--- src/rtl/excom_filter.sv ---
// Debounce filter for the EXCOM pulse input: a synchronizer, a free-running sample tick
// and a qualify FSM that only passes level changes held for THRESH ticks; small register bus.
module excom_filter #(
    parameter logic [7:0]  EXCOM_FILTER_ADDRESS = 8'h00,
    parameter int unsigned TICK_DIV             = 16,
    parameter logic [7:0]  DEFAULT_THRESH       = 8'd8
) (
    input  logic       clk,
    input  logic       rst,
    input  logic [7:0] din,
    input  logic [7:0] address,
    input  logic       w_en,
    input  logic       r_en,
    output logic [7:0] dout,
    input  logic       excom_in,
    output logic       excom_out,
    output logic       excom_rise
);

    localparam int unsigned   PW          = (TICK_DIV > 1) ? $clog2(TICK_DIV) : 1;
    localparam logic [PW-1:0] PRESC_LAST  = PW'(TICK_DIV - 1);
    localparam logic [7:0]    ADDR_THRESH = EXCOM_FILTER_ADDRESS;
    localparam logic [7:0]    ADDR_STATUS = EXCOM_FILTER_ADDRESS + 8'd1;
    localparam logic [7:0]    ADDR_GCNT   = EXCOM_FILTER_ADDRESS + 8'd2;

    typedef enum logic {
        STABLE,
        QUALIFY
    } state_t;

    state_t        state;
    logic          sync0;
    logic          sync1;
    logic [PW-1:0] presc;
    logic          tick;
    logic [7:0]    qual_cnt;
    logic [8:0]    qual_next;
    logic [7:0]    thresh;
    logic [7:0]    glitch_cnt;
    logic          sticky;
    logic          glitch;

    always_ff @(posedge clk or posedge rst) begin
        if (rst) begin
            sync0 <= 1'b0;
            sync1 <= 1'b0;
        end else begin
            sync0 <= excom_in;
            sync1 <= sync0;
        end
    end

    // The prescaler is never restarted by the FSM, so the first tick of a qualification may be partial.
    always_ff @(posedge clk or posedge rst) begin
        if (rst) begin
            presc <= '0;
        end else if (presc == PRESC_LAST) begin
            presc <= '0;
        end else begin
            presc <= presc + PW'(1);
        end
    end

    assign tick      = (presc == PRESC_LAST);
    assign glitch    = (state == QUALIFY) && (sync1 == excom_out);
    assign qual_next = {1'b0, qual_cnt} + 9'd1;

    // The >= compare lets a THRESH lowered mid-qualification release on the next tick.
    always_ff @(posedge clk or posedge rst) begin
        if (rst) begin
            state      <= STABLE;
            qual_cnt   <= 8'd0;
            excom_out  <= 1'b0;
            excom_rise <= 1'b0;
        end else begin
            excom_rise <= 1'b0;
            case (state)
                STABLE: begin
                    if (sync1 != excom_out) begin
                        if (thresh == 8'd0) begin
                            excom_out  <= sync1;
                            excom_rise <= sync1;
                        end else begin
                            state    <= QUALIFY;
                            qual_cnt <= 8'd0;
                        end
                    end
                end
                QUALIFY: begin
                    if (sync1 == excom_out) begin
                        state <= STABLE;
                    end else if (tick) begin
                        qual_cnt <= qual_next[7:0];
                        if (qual_next >= {1'b0, thresh}) begin
                            excom_out  <= sync1;
                            excom_rise <= sync1;
                            state      <= STABLE;
                        end
                    end
                end
                default: state <= STABLE;
            endcase
        end
    end

    always_ff @(posedge clk or posedge rst) begin
        if (rst) begin
            thresh     <= DEFAULT_THRESH;
            glitch_cnt <= 8'd0;
            sticky     <= 1'b0;
            dout       <= 8'd0;
        end else begin
            if (w_en && (address == ADDR_THRESH)) begin
                thresh <= din;
            end

            if (w_en && (address == ADDR_GCNT)) begin
                glitch_cnt <= glitch ? 8'd1 : 8'd0;
            end else if (glitch && (glitch_cnt != 8'hFF)) begin
                glitch_cnt <= glitch_cnt + 8'd1;
            end

            // A glitch in the same cycle as a STATUS read must not be lost.
            if (glitch) begin
                sticky <= 1'b1;
            end else if (r_en && (address == ADDR_STATUS)) begin
                sticky <= 1'b0;
            end

            dout <= 8'd0;
            if (r_en) begin
                case (address)
                    ADDR_THRESH: dout <= thresh;
                    ADDR_STATUS: dout <= {6'd0, sticky, excom_out};
                    ADDR_GCNT:   dout <= glitch_cnt;
                    default:     dout <= 8'd0;
                endcase
            end
        end
    end

endmodule

--- config.mk ---
export PLATFORM = asap7
export DESIGN_NAME = excom_filter
export DESIGN_NICKNAME = d
export VERILOG_FILES = /design/src/rtl/excom_filter.sv
export SDC_FILE = /design/constraint.sdc
export NUM_CORES = 1
export LEC_CHECK = 0
export BUFFER_PORTS_ARGS = -buffer_cell BUFx2_ASAP7_75t_R
export CAP_MARGIN = 20
export CORE_MARGIN = 2.5
export CORE_UTILIZATION = 50
export CORNER = BC
export CTS_CLUSTER_SIZE = 40
export DETAILED_ROUTE_END_ITERATION = 8
export PLACE_DENSITY = 0.72
export SLEW_MARGIN = 40
export SYNTH_ARGS = -nofsm -noshare
export SYNTH_HDL_FRONTEND = slang
export SYNTH_SLANG_ARGS = --single-unit
--- constraint.sdc ---
# times in ps, capacitances in fF
create_clock -name clk -period 340 [get_ports clk]
set_clock_uncertainty 20 [all_clocks]
set_input_delay 68 -clock clk [delete_from_list [all_inputs] [get_ports clk]]
set_output_delay 68 -clock clk [all_outputs]
set_load 2 [all_outputs]
Yosys cells after proc, flatten, opt, wreduce, memory -nomap -nowiden
Cells that the tools add are included.
{"block": "classes", "n_reduce_logical": 11, "mux": 31, "magnitude_cmp": 1, "add_sub_neg": 3, "n_eq_ne": 12, "n_bitwise": 1}
{"op": "$mux W8", "n": 7}
{"op": "$pmux W8 S3", "n": 1}
{"op": "$mux W1", "n": 18}
{"op": "$logic_not A8 Y1", "n": 2}
{"op": "$pmux W8 S2", "n": 1}
{"op": "$add A8 B1 Y9 const B", "n": 1}
{"op": "$ge A9 B8 Y1", "n": 1}
{"op": "$add A8 B1 Y8 const B", "n": 1}
{"op": "$eq A8 B1 Y1 const B", "n": 1}
{"op": "$eq A8 B2 Y1 const B", "n": 1}
{"op": "$ne A2 B2 Y1 const B", "n": 4}
{"op": "$ne A8 B8 Y1 const B", "n": 1}
{"op": "$pmux W1 S2", "n": 3}
{"op": "$logic_and A1 B1 Y1", "n": 5}
{"op": "$reduce_and A5 Y1", "n": 1}
{"op": "$add A4 B1 Y4 const B", "n": 1}
{"op": "$eq A4 B4 Y1 const B", "n": 1}
{"op": "$mux W4", "n": 1}
{"op": "$ne A2 B1 Y1 const B", "n": 2}
{"op": "$reduce_and A4 Y1", "n": 1}
{"op": "$reduce_bool A2 Y1", "n": 2}
{"op": "$eq A1 B1 Y1", "n": 1}
{"op": "$ne A1 B1 Y1", "n": 1}
{"op": "$not A1 Y1", "n": 1}
{"block": "totals", "word_cells": 70, "in_bits": 21, "output_inout_bits": 10, "regBits": 42}

Depth between registers and ports, before layout
Gate-level depths: netlist (run 1).
{"block": "depth", "depth_word": 6, "ltp_mapped": 8, "depth_no_buf": 7}

Worst setup path after synthesis (run 1)
OpenSTA, ideal clock, no wires.
{"block": "synth_path", "path_kind": "reg-to-reg", "startpoint": "register qual_cnt[3]", "endpoint": "register excom_out", "slack_ps": 80.8, "required_time_ps": 305.4, "path_stages_with_launch": 9, "n_path_buf": 1, "setup_time_ps": 14.6, "arrival_time_ps": 224.6, "synth_period_minus_slack_ps": 259.2, "path_cell_list": "DFFASRHQNx1 -> BUFx6f -> OR5x1 -> OR3x2 -> AO32x1 -> AO32x1 -> AO21x2 -> NAND2x1 -> OA21x2"}
{"block": "synth_via", "elab_chain_cells": 4}
{"item": "start, declared", "line": "36", "rtl": "logic [7:0] qual_cnt;"}
{"item": "start signal, assigned", "line": "93", "rtl": "qual_cnt <= qual_next[7:0];"}
{"item": "$add A8 B1 Y9", "line": "66", "rtl": "assign qual_next = {1'b0, qual_cnt} + 9'd1;"}
{"item": "$ge A9 B8 Y1", "line": "94", "rtl": "if (qual_next >= {1'b0, thresh}) begin"}
{"item": "$ne A2 B1 Y1 (no line)"}
{"item": "$reduce_and A5 Y1 (no line)"}
{"item": "end signal, assigned", "line": "81", "rtl": "excom_out <= sync1;"}
{"item": "end signal, assigned", "line": "95", "rtl": "excom_out <= sync1;"}
{"item": "end, declared", "line": "16", "rtl": "output logic excom_out,"}
No other way between the ends.
A chain may end at the register's enable or synchronous reset.

Worst setup path after layout (run 1)
{"block": "layout_path", "startpoint": "register qual_cnt[1]", "endpoint": "register excom_out"}
The elaborated chain is that of the path after synthesis.

==> impl_metrics.tcl, run 1 <==
set metrics [dict create \
    maxSlewViolCount 0 \
    reg2reg_depth 7 \
    path_cells "OR5x1 -> OR3x2 -> AO32x1 -> AO32x1 -> AO21x2 -> NAND2x1 -> OA21x2" \
    yosysTopAreaCellShare_pct 47.0 \
    grt_pass1_vias 2045 \
    via_per_inst 6.32 \
    yosys-top-cells-area "DFFASRHQNx1, NAND2x1, OA21x2" \
    clk_pin_slew_ps 29 \
    m4_wirelength_um 91 \
    critPathMaxStageDelay_ps 68 \
    fin_crit_sh_pct 82.8 \
    wl_um 618 \
    slew_headroom_pct 65.9 \
    ant_nets 0 \
    tightest_slew_ps 109 \
    detailed_place_hpwl_um 483 \
    path_class "register to register" \
    num_antenna_cells 0 \
    portBuffers 30 \
    critPathMostFrequentCell "AO32x1" \
    grt_first_pass_wirelength_um 991 \
    globalRouteOverflowTotal 0 \
    start_kind "register" \
    layout-drive-gt1-share_pct 29.4 \
    cp.depth 7 \
    finalSetupViolCount 0 \
    ys.flop_type "DFFASRHQNx1" \
    first_pass_iters 2 \
    ctsResizeCount 0 \
    finalHoldViolations 0 \
    hold_buffers 0 \
    synthArstFlopShare_pct 100 \
    start_util_pct 53.1 \
    cts_tree "done" \
    clk_path_buf_depth 2 \
    setup_tns_ps 0 \
    grt_max_degree 24 \
    p_total_mw 0.424 \
    cpLargestDelayFamily "simple AND/OR/NAND/NOR gates" \
    slowest_stage "DFFASRHQNx1" \
    clk_latency_ps 41 \
    rows 29 \
    fmax_mhz 3550 \
    crit_buf_inv 0 \
    die_y_um 13.2 \
    layout_common_cells "DFFASRHQNx1, TIEHIx1, BUFx2, INVx1, NAND2x1" \
    area_growth_pct 17.7 \
    syn_area_um2 33.9 \
    endpoint_kind "register" \
    avgSynthCellArea_um2 0.145 \
    hold_path.class "input pin to register" \
    core_area_um2 63.8 \
    die_area_um2 175 \
    layout.nets 326 \
    hold_path_depth 1 \
    yosysTopAreaCell "DFFASRHQNx1" \
    crit_required_ps 348 \
    postCtsSetupRepairBufs 0 \
    cap_viol_max_count 0 \
    seq_area_frac_synth_pct 47.0 \
    leakagePower_nw 20.3 \
    fill_cells 358 \
    rsz0062_at_grt "no" \
    post-route-min-period_ps 282 \
    wl_m3_um 272 \
    ir_drop_v 0.00259 \
    power_density_nw_per_um2 10600 \
    syn_inst 234 \
    drt-m2-wl_um 242 \
    run_status "finished clean" \
    wire_per_inst_um 1.70 \
    cts-root-buf "BUFx2" \
    cts_buffers 5 \
    io_pins 31 \
    ys_ff_latch 42 \
    rrSetupSlack_ps 58 \
    cts.sinks 42 \
    dr_total_vias 2301 \
    place.gp.congestion 0.534 \
    cp_max_fo 9 \
    track_usage_pct 4.24 \
    synth.distinct_cells 36 \
    htree_num_levels 2 \
    yosysWarnings 1 \
    drc 0 \
    drt_iter0_drc 60 \
    critPathArrivalTime_ps 289 \
    fp.dieW_um 13.2 \
]
[where the power goes]
part | internal [mW] | switching, mW | leakage [nW] | total [mW]
sequential | 0.166 | 0.0323 | 4.76 | 0.199
combinational | 0.0558 | 0.0457 | 14.8 | 0.102
clock | 0.0615 | 0.0628 | 0.723 | 0.124
total | 0.284 | 0.141 | 20.3 | 0.424
[Yosys cell counts (all sizes together), types with 7 or more instances]
| cell | count |
|---|---|
| DFFASRHQN | 42 |
| INV | 30 |
| NAND2 | 22 |
| AO21 | 15 |
| OA21 | 15 |
| OR3 | 11 |
| AND2 | 10 |
| BUF | 10 |
| NOR2 | 10 |
| OAI21 | 10 |
| AND3 | 9 |
| AND4 | 7 |
[cell type report]
| cell class | instances | area [um2] | share of cell area, % |
|---|---|---|---|
| clock inverters | 1 | 0.0729 | 0.183 |
| repair buffers | 33 | 2.45 | 6.14 |
| multi-input cells | 151 | 15.8 | 39.6 |
| clock buffers | 7 | 0.831 | 2.08 |
| tie cells | 42 | 1.84 | 4.60 |
| inverters | 30 | 1.31 | 3.29 |
| flip-flops and latches | 42 | 15.9 | 39.9 |
| well taps | 58 | 1.69 | 4.24 |
[final timing paths]
check	startpoint	to
setup reg to reg	qual_cnt[1]$_DFFE_PP0P_	excom_out$_DFFE_PP0P_
hold reg to reg	sync0$_DFF_PP0_	sync1$_DFF_PP0_
min in group asynchronous	rst	glitch_cnt[2]$_DFFE_PP0P_
setup / recovery	qual_cnt[1]$_DFFE_PP0P_	excom_out$_DFFE_PP0P_
hold / removal	excom_in	sync0$_DFF_PP0_
max in group asynchronous	rst	thresh[3]$_DFFE_PP1P_
[cells by family after synthesis]
group                     Yosys count  synth area share (%)
other                               1                 0.129
DFF                                42                  47.0
xor gates and xnor gates            9                  4.26
and+or+nand+nor                    82                  22.7
buffers and inverters              40                  6.32
AOI/OAI and AO/OA                  60                  19.7
[state kept, by name, summed over array words and instances (netlist names)]
register / cells
excom_out: 1
presc: 4
sync0: 1
state: 1
sync1: 1
qual_cnt: 8
glitch_cnt: 8
dout: 8
thresh: 8
excom_rise: 1
sticky: 1
[routing by layer]
metal,global-route usage [%],part of all wire [%],vias to the layer above
M1,-,-,898
M2,9.18,39,1267
M3,7.52,44,124
M4,3.14,15,12
M5,1.04,1.9,0
M6,0,0,0
M7,0,0,-
[metrics by stage]
stage          utilization [%]  hold slack (ps)  cells  area (um2)  worst slack [ps]
2_1_floorplan                -             10.8    275        35.7              80.8
3_3_place_gp              61.1             11.2    356        39.0              67.9
3_5_place_dp              61.1             11.4    356        39.0              66.2
4_1_cts                   62.5             2.52    364        39.9              61.8
5_1_grt                   62.5            0.314    364        39.9              55.7
6_report                  62.5             2.81    364        39.9              58.5
(Power assumes the default switching activity.)
==> run 2: changes to the inputs <==
- clock period: 340 -> 270 ps (I/O delays scaled with it)
==> impl_metrics.tcl, run 2 (synthesized netlist as in run 1, its figures left out) <==
set metrics [dict create \
    layout.nets 338 \
    finalHoldViolations 0 \
    cap_viol_max_count 0 \
    clk_latency_ps 43 \
    seq_power_share_pct 48.0 \
    power_switching_mw 0.189 \
    cts.sinks 42 \
    critPathArrivalTime_ps 265 \
    crit_required_ps 280 \
    ctsResizeCount 0 \
    maxSlewViolCount 0 \
    ant_nets 0 \
    comb_power_share_pct 27.8 \
    setup_tns_ps 0 \
    start_kind "register" \
    io_pins 31 \
    htree_num_levels 2 \
    grt_first_pass_wirelength_mm 1.05 \
    clk_path_buf_depth 2 \
    drt_iter0_drc 69 \
    detailed_place_hpwl_um 507 \
    first_pass_iters 2 \
    die_area_um2 175 \
    path_cells "OR5x1 -> OR3x2 -> AO32x1 -> AO32x1 -> AO21x2 -> NAND2x1 -> OA21x2" \
    cts-root-buf "BUFx2" \
    core_area_um2 63.8 \
    grt_pass1_vias 2157 \
    wl_um 651 \
    path_class "register to register" \
    rows 29 \
    hold_path.class "input pin to register" \
    worst_hold_slack_ps 1.87 \
    fin_crit_sh_pct 94.5 \
    clk_pin_slew_ps 34 \
    rsz0062_at_grt "no" \
    layout_common_cells "DFFASRHQNx1, TIEHIx1, BUFx2, INVx1, NAND2x1" \
    cts_tree "done" \
    run_status "finished clean" \
    power_density_nw_per_um2 12400 \
    tightest_slew_ps 109 \
    wire_per_inst_um 1.73 \
    p_total_mw 0.508 \
    endpoint_kind "register" \
    ir_drop_v 0.00296 \
    track_usage_pct 4.49 \
    num_antenna_cells 0 \
    cell_internal_pwr_mw 0.319 \
    portBuffers 30 \
    die_y_um 13.2 \
    dr_total_vias 2363 \
    post-route-min-period_ps 255 \
    fmax_mhz 3920 \
    postCtsSetupRepairBufs 0 \
    finalSetupViolCount 0 \
    pre_cts_ws_ps 19.7 \
    power.clock.fraction_pct 24.2 \
    place.gp.congestion 0.531 \
    fp.dieW_um 13.2 \
    grt_max_degree 18 \
    slew_headroom_pct 65.8 \
    via_per_inst 6.28 \
    layout-drive-gt1-share_pct 32.1 \
    fill_cells 372 \
    area_growth_pct 20.6 \
    setup_ws_ps 14.9 \
    globalRouteOverflowTotal 0 \
    leakagePower_nw 21.2 \
    critPathMaxStageDelay_ps 48 \
    start_util_pct 53.1 \
    slowest_stage "OR5x1" \
    cp_max_fo 5 \
    drc 0 \
    cts_buffers 5 \
    critPathMostFrequentCell "AO32x1" \
    switching_share_pct 37.2 \
]
run 2: what timing repair did:
| item | in CTS | in global routing |
|---|---|---|
| hold buffers | 2 | 0 |
| endpoints found under the hold margin | 1 | 0 |
| setup endpoints to repair | 0 | 0 |
run 2: routing by layer:
metal	part of all wire, %	track usage [%]	routed length (um)
M2	37	9.52	243
M3	45	8.07	294
M4	15	3.21	97
M5	2.5	1.29	16
M6	0	0	0
M7	0	0	0
run 2: worst max-delay path, delay by kind of cell, from the launching register on:
family,cells,cell delay [ps]
AND/OR/NAND/NOR,3,93
AO/OA/AOI/OAI,4,83
flip-flops,1,47
run 2: power by group through the flow:
stage | clock network (mW) | registers (mW) | logic [mW]
2_1_floorplan | 0 | 0.244 | 0.123
3_3_place_gp | 0 | 0.250 | 0.138
3_5_place_dp | 0 | 0.250 | 0.139
4_1_cts | 0.125 | 0.244 | 0.141
5_1_grt | 0.130 | 0.246 | 0.147
6_report | 0.123 | 0.244 | 0.141
run 2: through the flow:
| stage | cells | instance area (um2) | utilization [%] |
|---|---|---|---|
| after global placement | 366 | 39.9 | 62.5 |
| after floorplan | 275 | 35.7 | - |
| after detailed placement | 366 | 39.9 | 62.5 |
| after CTS | 376 | 40.9 | 64.0 |
| after global routing | 376 | 40.9 | 64.0 |
| final | 376 | 40.9 | 64.0 |
run 2: final timing paths:
path                                          from                         to  slack (ps)  depth (start not counted)
min in group asynchronous                      rst  glitch_cnt[1]$_DFFE_PP0P_           6                          2
max in group asynchronous                      rst    qual_cnt[3]$_DFFE_PP0P_         161                          3
hold reg to reg                    sync0$_DFF_PP0_            sync1$_DFF_PP0_          12                          1
setup reg to reg           qual_cnt[4]$_DFFE_PP0P_      excom_out$_DFFE_PP0P_          15                          7
setup / recovery           qual_cnt[4]$_DFFE_PP0P_      excom_out$_DFFE_PP0P_          15                          7
hold / removal                              din[0]      thresh[0]$_DFFE_PP0P_           2                          2
run 2: area by class of cell:
class                           instances  area (um2)  area share [%]
Clock inverter                          3       0.496            1.21
Tap cell                               58        1.69            4.14
Sequential cell                        42        15.9            38.9
Timing Repair Buffer                   45        3.47            8.49
Tie cell                               42        1.84            4.49
Clock buffer                            5       0.365           0.892
Multi-Input combinational cell        151        15.8            38.6
Inverter                               30        1.31            3.21
==> run 3: changes to the inputs <==
- ABC_AREA: unset -> 1
- PLACE_DENSITY: 0.72 -> 0.71
- TNS_END_PERCENT: unset -> 10
==> impl_metrics.tcl, run 3 <==
set metrics [dict create \
    clk_pin_slew_ps 30 \
    grt_pass1_vias 2328 \
    syn_inst 270 \
    rsz0062_at_grt "no" \
    final_common_cell "INVx1" \
    maxSlewViolCount 0 \
    core_area_um2 68.7 \
    slowest_stage "DFFASRHQNx1" \
    clk_latency_ps 41 \
    track_usage_pct 4.63 \
    num_antenna_cells 0 \
    drt_iter0_drc 38 \
    r2r_end "excom_out$_DFFE_PP0P_" \
    layout_common_cells "INVx1, BUFx2, DFFASRHQNx1, TIEHIx1, NOR2x1" \
    synth.distinct_cells 29 \
    yosysTopAreaCell "DFFASRHQNx1" \
    hold_path_depth 2 \
    portBuffers 30 \
    globalRouteOverflowTotal 0 \
    layout.nets 379 \
    power_switching_mw 0.167 \
    cp_max_fo 5 \
    yosys-top-cells-area "DFFASRHQNx1, NOR2x1, INVx1" \
    finalSetupViolCount 0 \
    post-route-util_pct 63.3 \
    wl_um 681 \
    critPathMostFrequentCell "NOR2x1" \
    start_kind "register" \
    hold_buffers 1 \
    place.gp.congestion 0.546 \
    htree_num_levels 2 \
    cts_buffers 5 \
    reg2reg_depth 11 \
    crit_buf_inv 1 \
    ys_ff_latch 42 \
    critPathArrivalTime_ps 263 \
    ys.flop_type "DFFASRHQNx1" \
    crit_required_ps 277 \
    fill_cells 389 \
    yosysTopAreaCellShare_pct 43.8 \
    clk_path_buf_depth 2 \
    fin_crit_sh_pct 94.5 \
    first_pass_iters 3 \
    area_growth_pct 19.5 \
    yosysWarnings 1 \
    cpLargestDelayFamily "compound AO/OA/AOI/OAI gates" \
    run_status "finished clean" \
    syn_area_um2 36.4 \
    finalHoldViolations 0 \
    slew_headroom_pct 59.6 \
    wl_m3_um 326 \
    hold_path.class "input pin to register" \
    comb_power_share_pct 26.8 \
    p_total_mw 0.457 \
    rr_startpoint "qual_cnt[3]$_DFFE_PP0P_" \
    wire_per_inst_um 1.63 \
    via_per_inst 5.75 \
    cap_viol_max_count 0 \
    endpoint_kind "register" \
    drc 0 \
    tightest_slew_ps 129 \
    fmax_mhz 3920 \
    seq_power_share_pct 47.9 \
    power.clock.fraction_pct 25.3 \
    yosys-top-cells-count "INVx1, DFFASRHQNx1, NOR2x1" \
    avgSynthCellArea_um2 0.135 \
    path_class "register to register" \
    holdPathEnd "thresh[7]$_DFFE_PP0P_" \
    cts-root-buf "BUFx2" \
    die_area_um2 183 \
    ctsResizeCount 0 \
    dr_total_vias 2408 \
    rrSetupSlack_ps 15 \
    grt_first_pass_wirelength_mm 1.08 \
    setup_tns_ps 0 \
    postCtsSetupRepairBufs 0 \
    cell_internal_pwr_mw 0.290 \
    ant_nets 0 \
    leakagePower_nw 21.2 \
    post-route-min-period_ps 255 \
    path_cells "NOR2x1 -> NAND2x2 -> OAI21x1 -> AOI21x1 -> NOR2x1 -> AO21x2 -> INVx2 -> AOI21x1 -> AOI21x1 -> NOR2x1 -> NOR2x1" \
    start_util_pct 53.0 \
    cts.sinks 42 \
    die_y_um 13.5 \
    seq_area_frac_synth_pct 43.8 \
    drt-m2-wl_um 257 \
    switching_share_pct 36.6 \
    yosysMostFrequentCell "INVx1" \
    fp.dieW_um 13.5 \
    critPathMaxStageDelay_ps 53 \
    min_from "din[7]" \
    layout-drive-gt1-share_pct 24.2 \
    rows 30 \
    ir_drop_v 0.00249 \
    detailed_place_hpwl_um 565 \
    m4_wirelength_um 54 \
    synthArstFlopShare_pct 100 \
    io_pins 31 \
    power_density_nw_per_um2 10500 \
    cts_tree "done" \
    worst_hold_slack_ps 2.93 \
    grt_max_degree 21 \
]
## run 3: changes by cell type in the layout (fill, tap and decap cells not counted), sizes merged, moves of 7 or more
cell,change
OR3,-9
OA21,-9
INV,+28
NOR2,+32
AOI21,+8
NAND2,-7
AO22,+13
## run 3: layout make-up
type                    instances  area (um2)  area share [%]
well taps                      60        1.75            4.03
flip-flops and latches         42        15.9            36.6
clock buffers                   6       0.437            1.01
repair buffers                 45        3.47            7.98
inverters                      58        2.57            5.90
clock inverters                 2       0.160           0.369
tie cells                      42        1.84            4.23
multi-input cells             164        17.3            39.9
## run 3: power by group through the flow
stage / Clock, mW / Combinational [mW] / Sequential [mW]
after floorplan: 0 / 0.105 / 0.221
after global placement: 0 / 0.119 / 0.224
after detailed placement: 0 / 0.120 / 0.225
after CTS: 0.116 / 0.121 / 0.219
after global routing: 0.122 / 0.129 / 0.221
final: 0.116 / 0.122 / 0.219
## run 3: metal layers
metal  track usage, %  vias up  share of wire (%)
M4               1.68       30                7.9
M5               1.92        0                6.0
M1                  -      991                  -
M2               9.90     1292                 38
M3               9.06       95                 48
M7                  0        -                  0
M6                  0        0                  0
## run 3: worst max path at each step
stage	start	end	slack (ps)	cells after the start
2_1_floorplan	qual_cnt[2]$_DFFE_PP0P_	excom_out$_DFFE_PP0P_	25	11
3_3_place_gp	qual_cnt[3]$_DFFE_PP0P_	excom_out$_DFFE_PP0P_	26	11
3_5_place_dp	qual_cnt[3]$_DFFE_PP0P_	excom_out$_DFFE_PP0P_	21	11
4_1_cts	qual_cnt[3]$_DFFE_PP0P_	excom_out$_DFFE_PP0P_	16	11
5_1_grt	qual_cnt[3]$_DFFE_PP0P_	excom_out$_DFFE_PP0P_	6	11
6_report	qual_cnt[3]$_DFFE_PP0P_	excom_out$_DFFE_PP0P_	15	11
## run 3: kinds of logic after synthesis
logic type,share of synthesized area [%]
xor+xnor,3.09
compound gates,18.5
flops,43.8
other cells,0.120
simple gates,26.1
buf+inv,8.50
## run 3: through the flow
step                instances  area, um2  worst slack (ps)
floorplan                 311       38.2              25.2
finish                    419       43.5              14.9
CTS                       414       43.1              15.9
detailed placement        405       42.4              21.0
global placement          405       42.4              26.3
global route              419       43.5              5.87
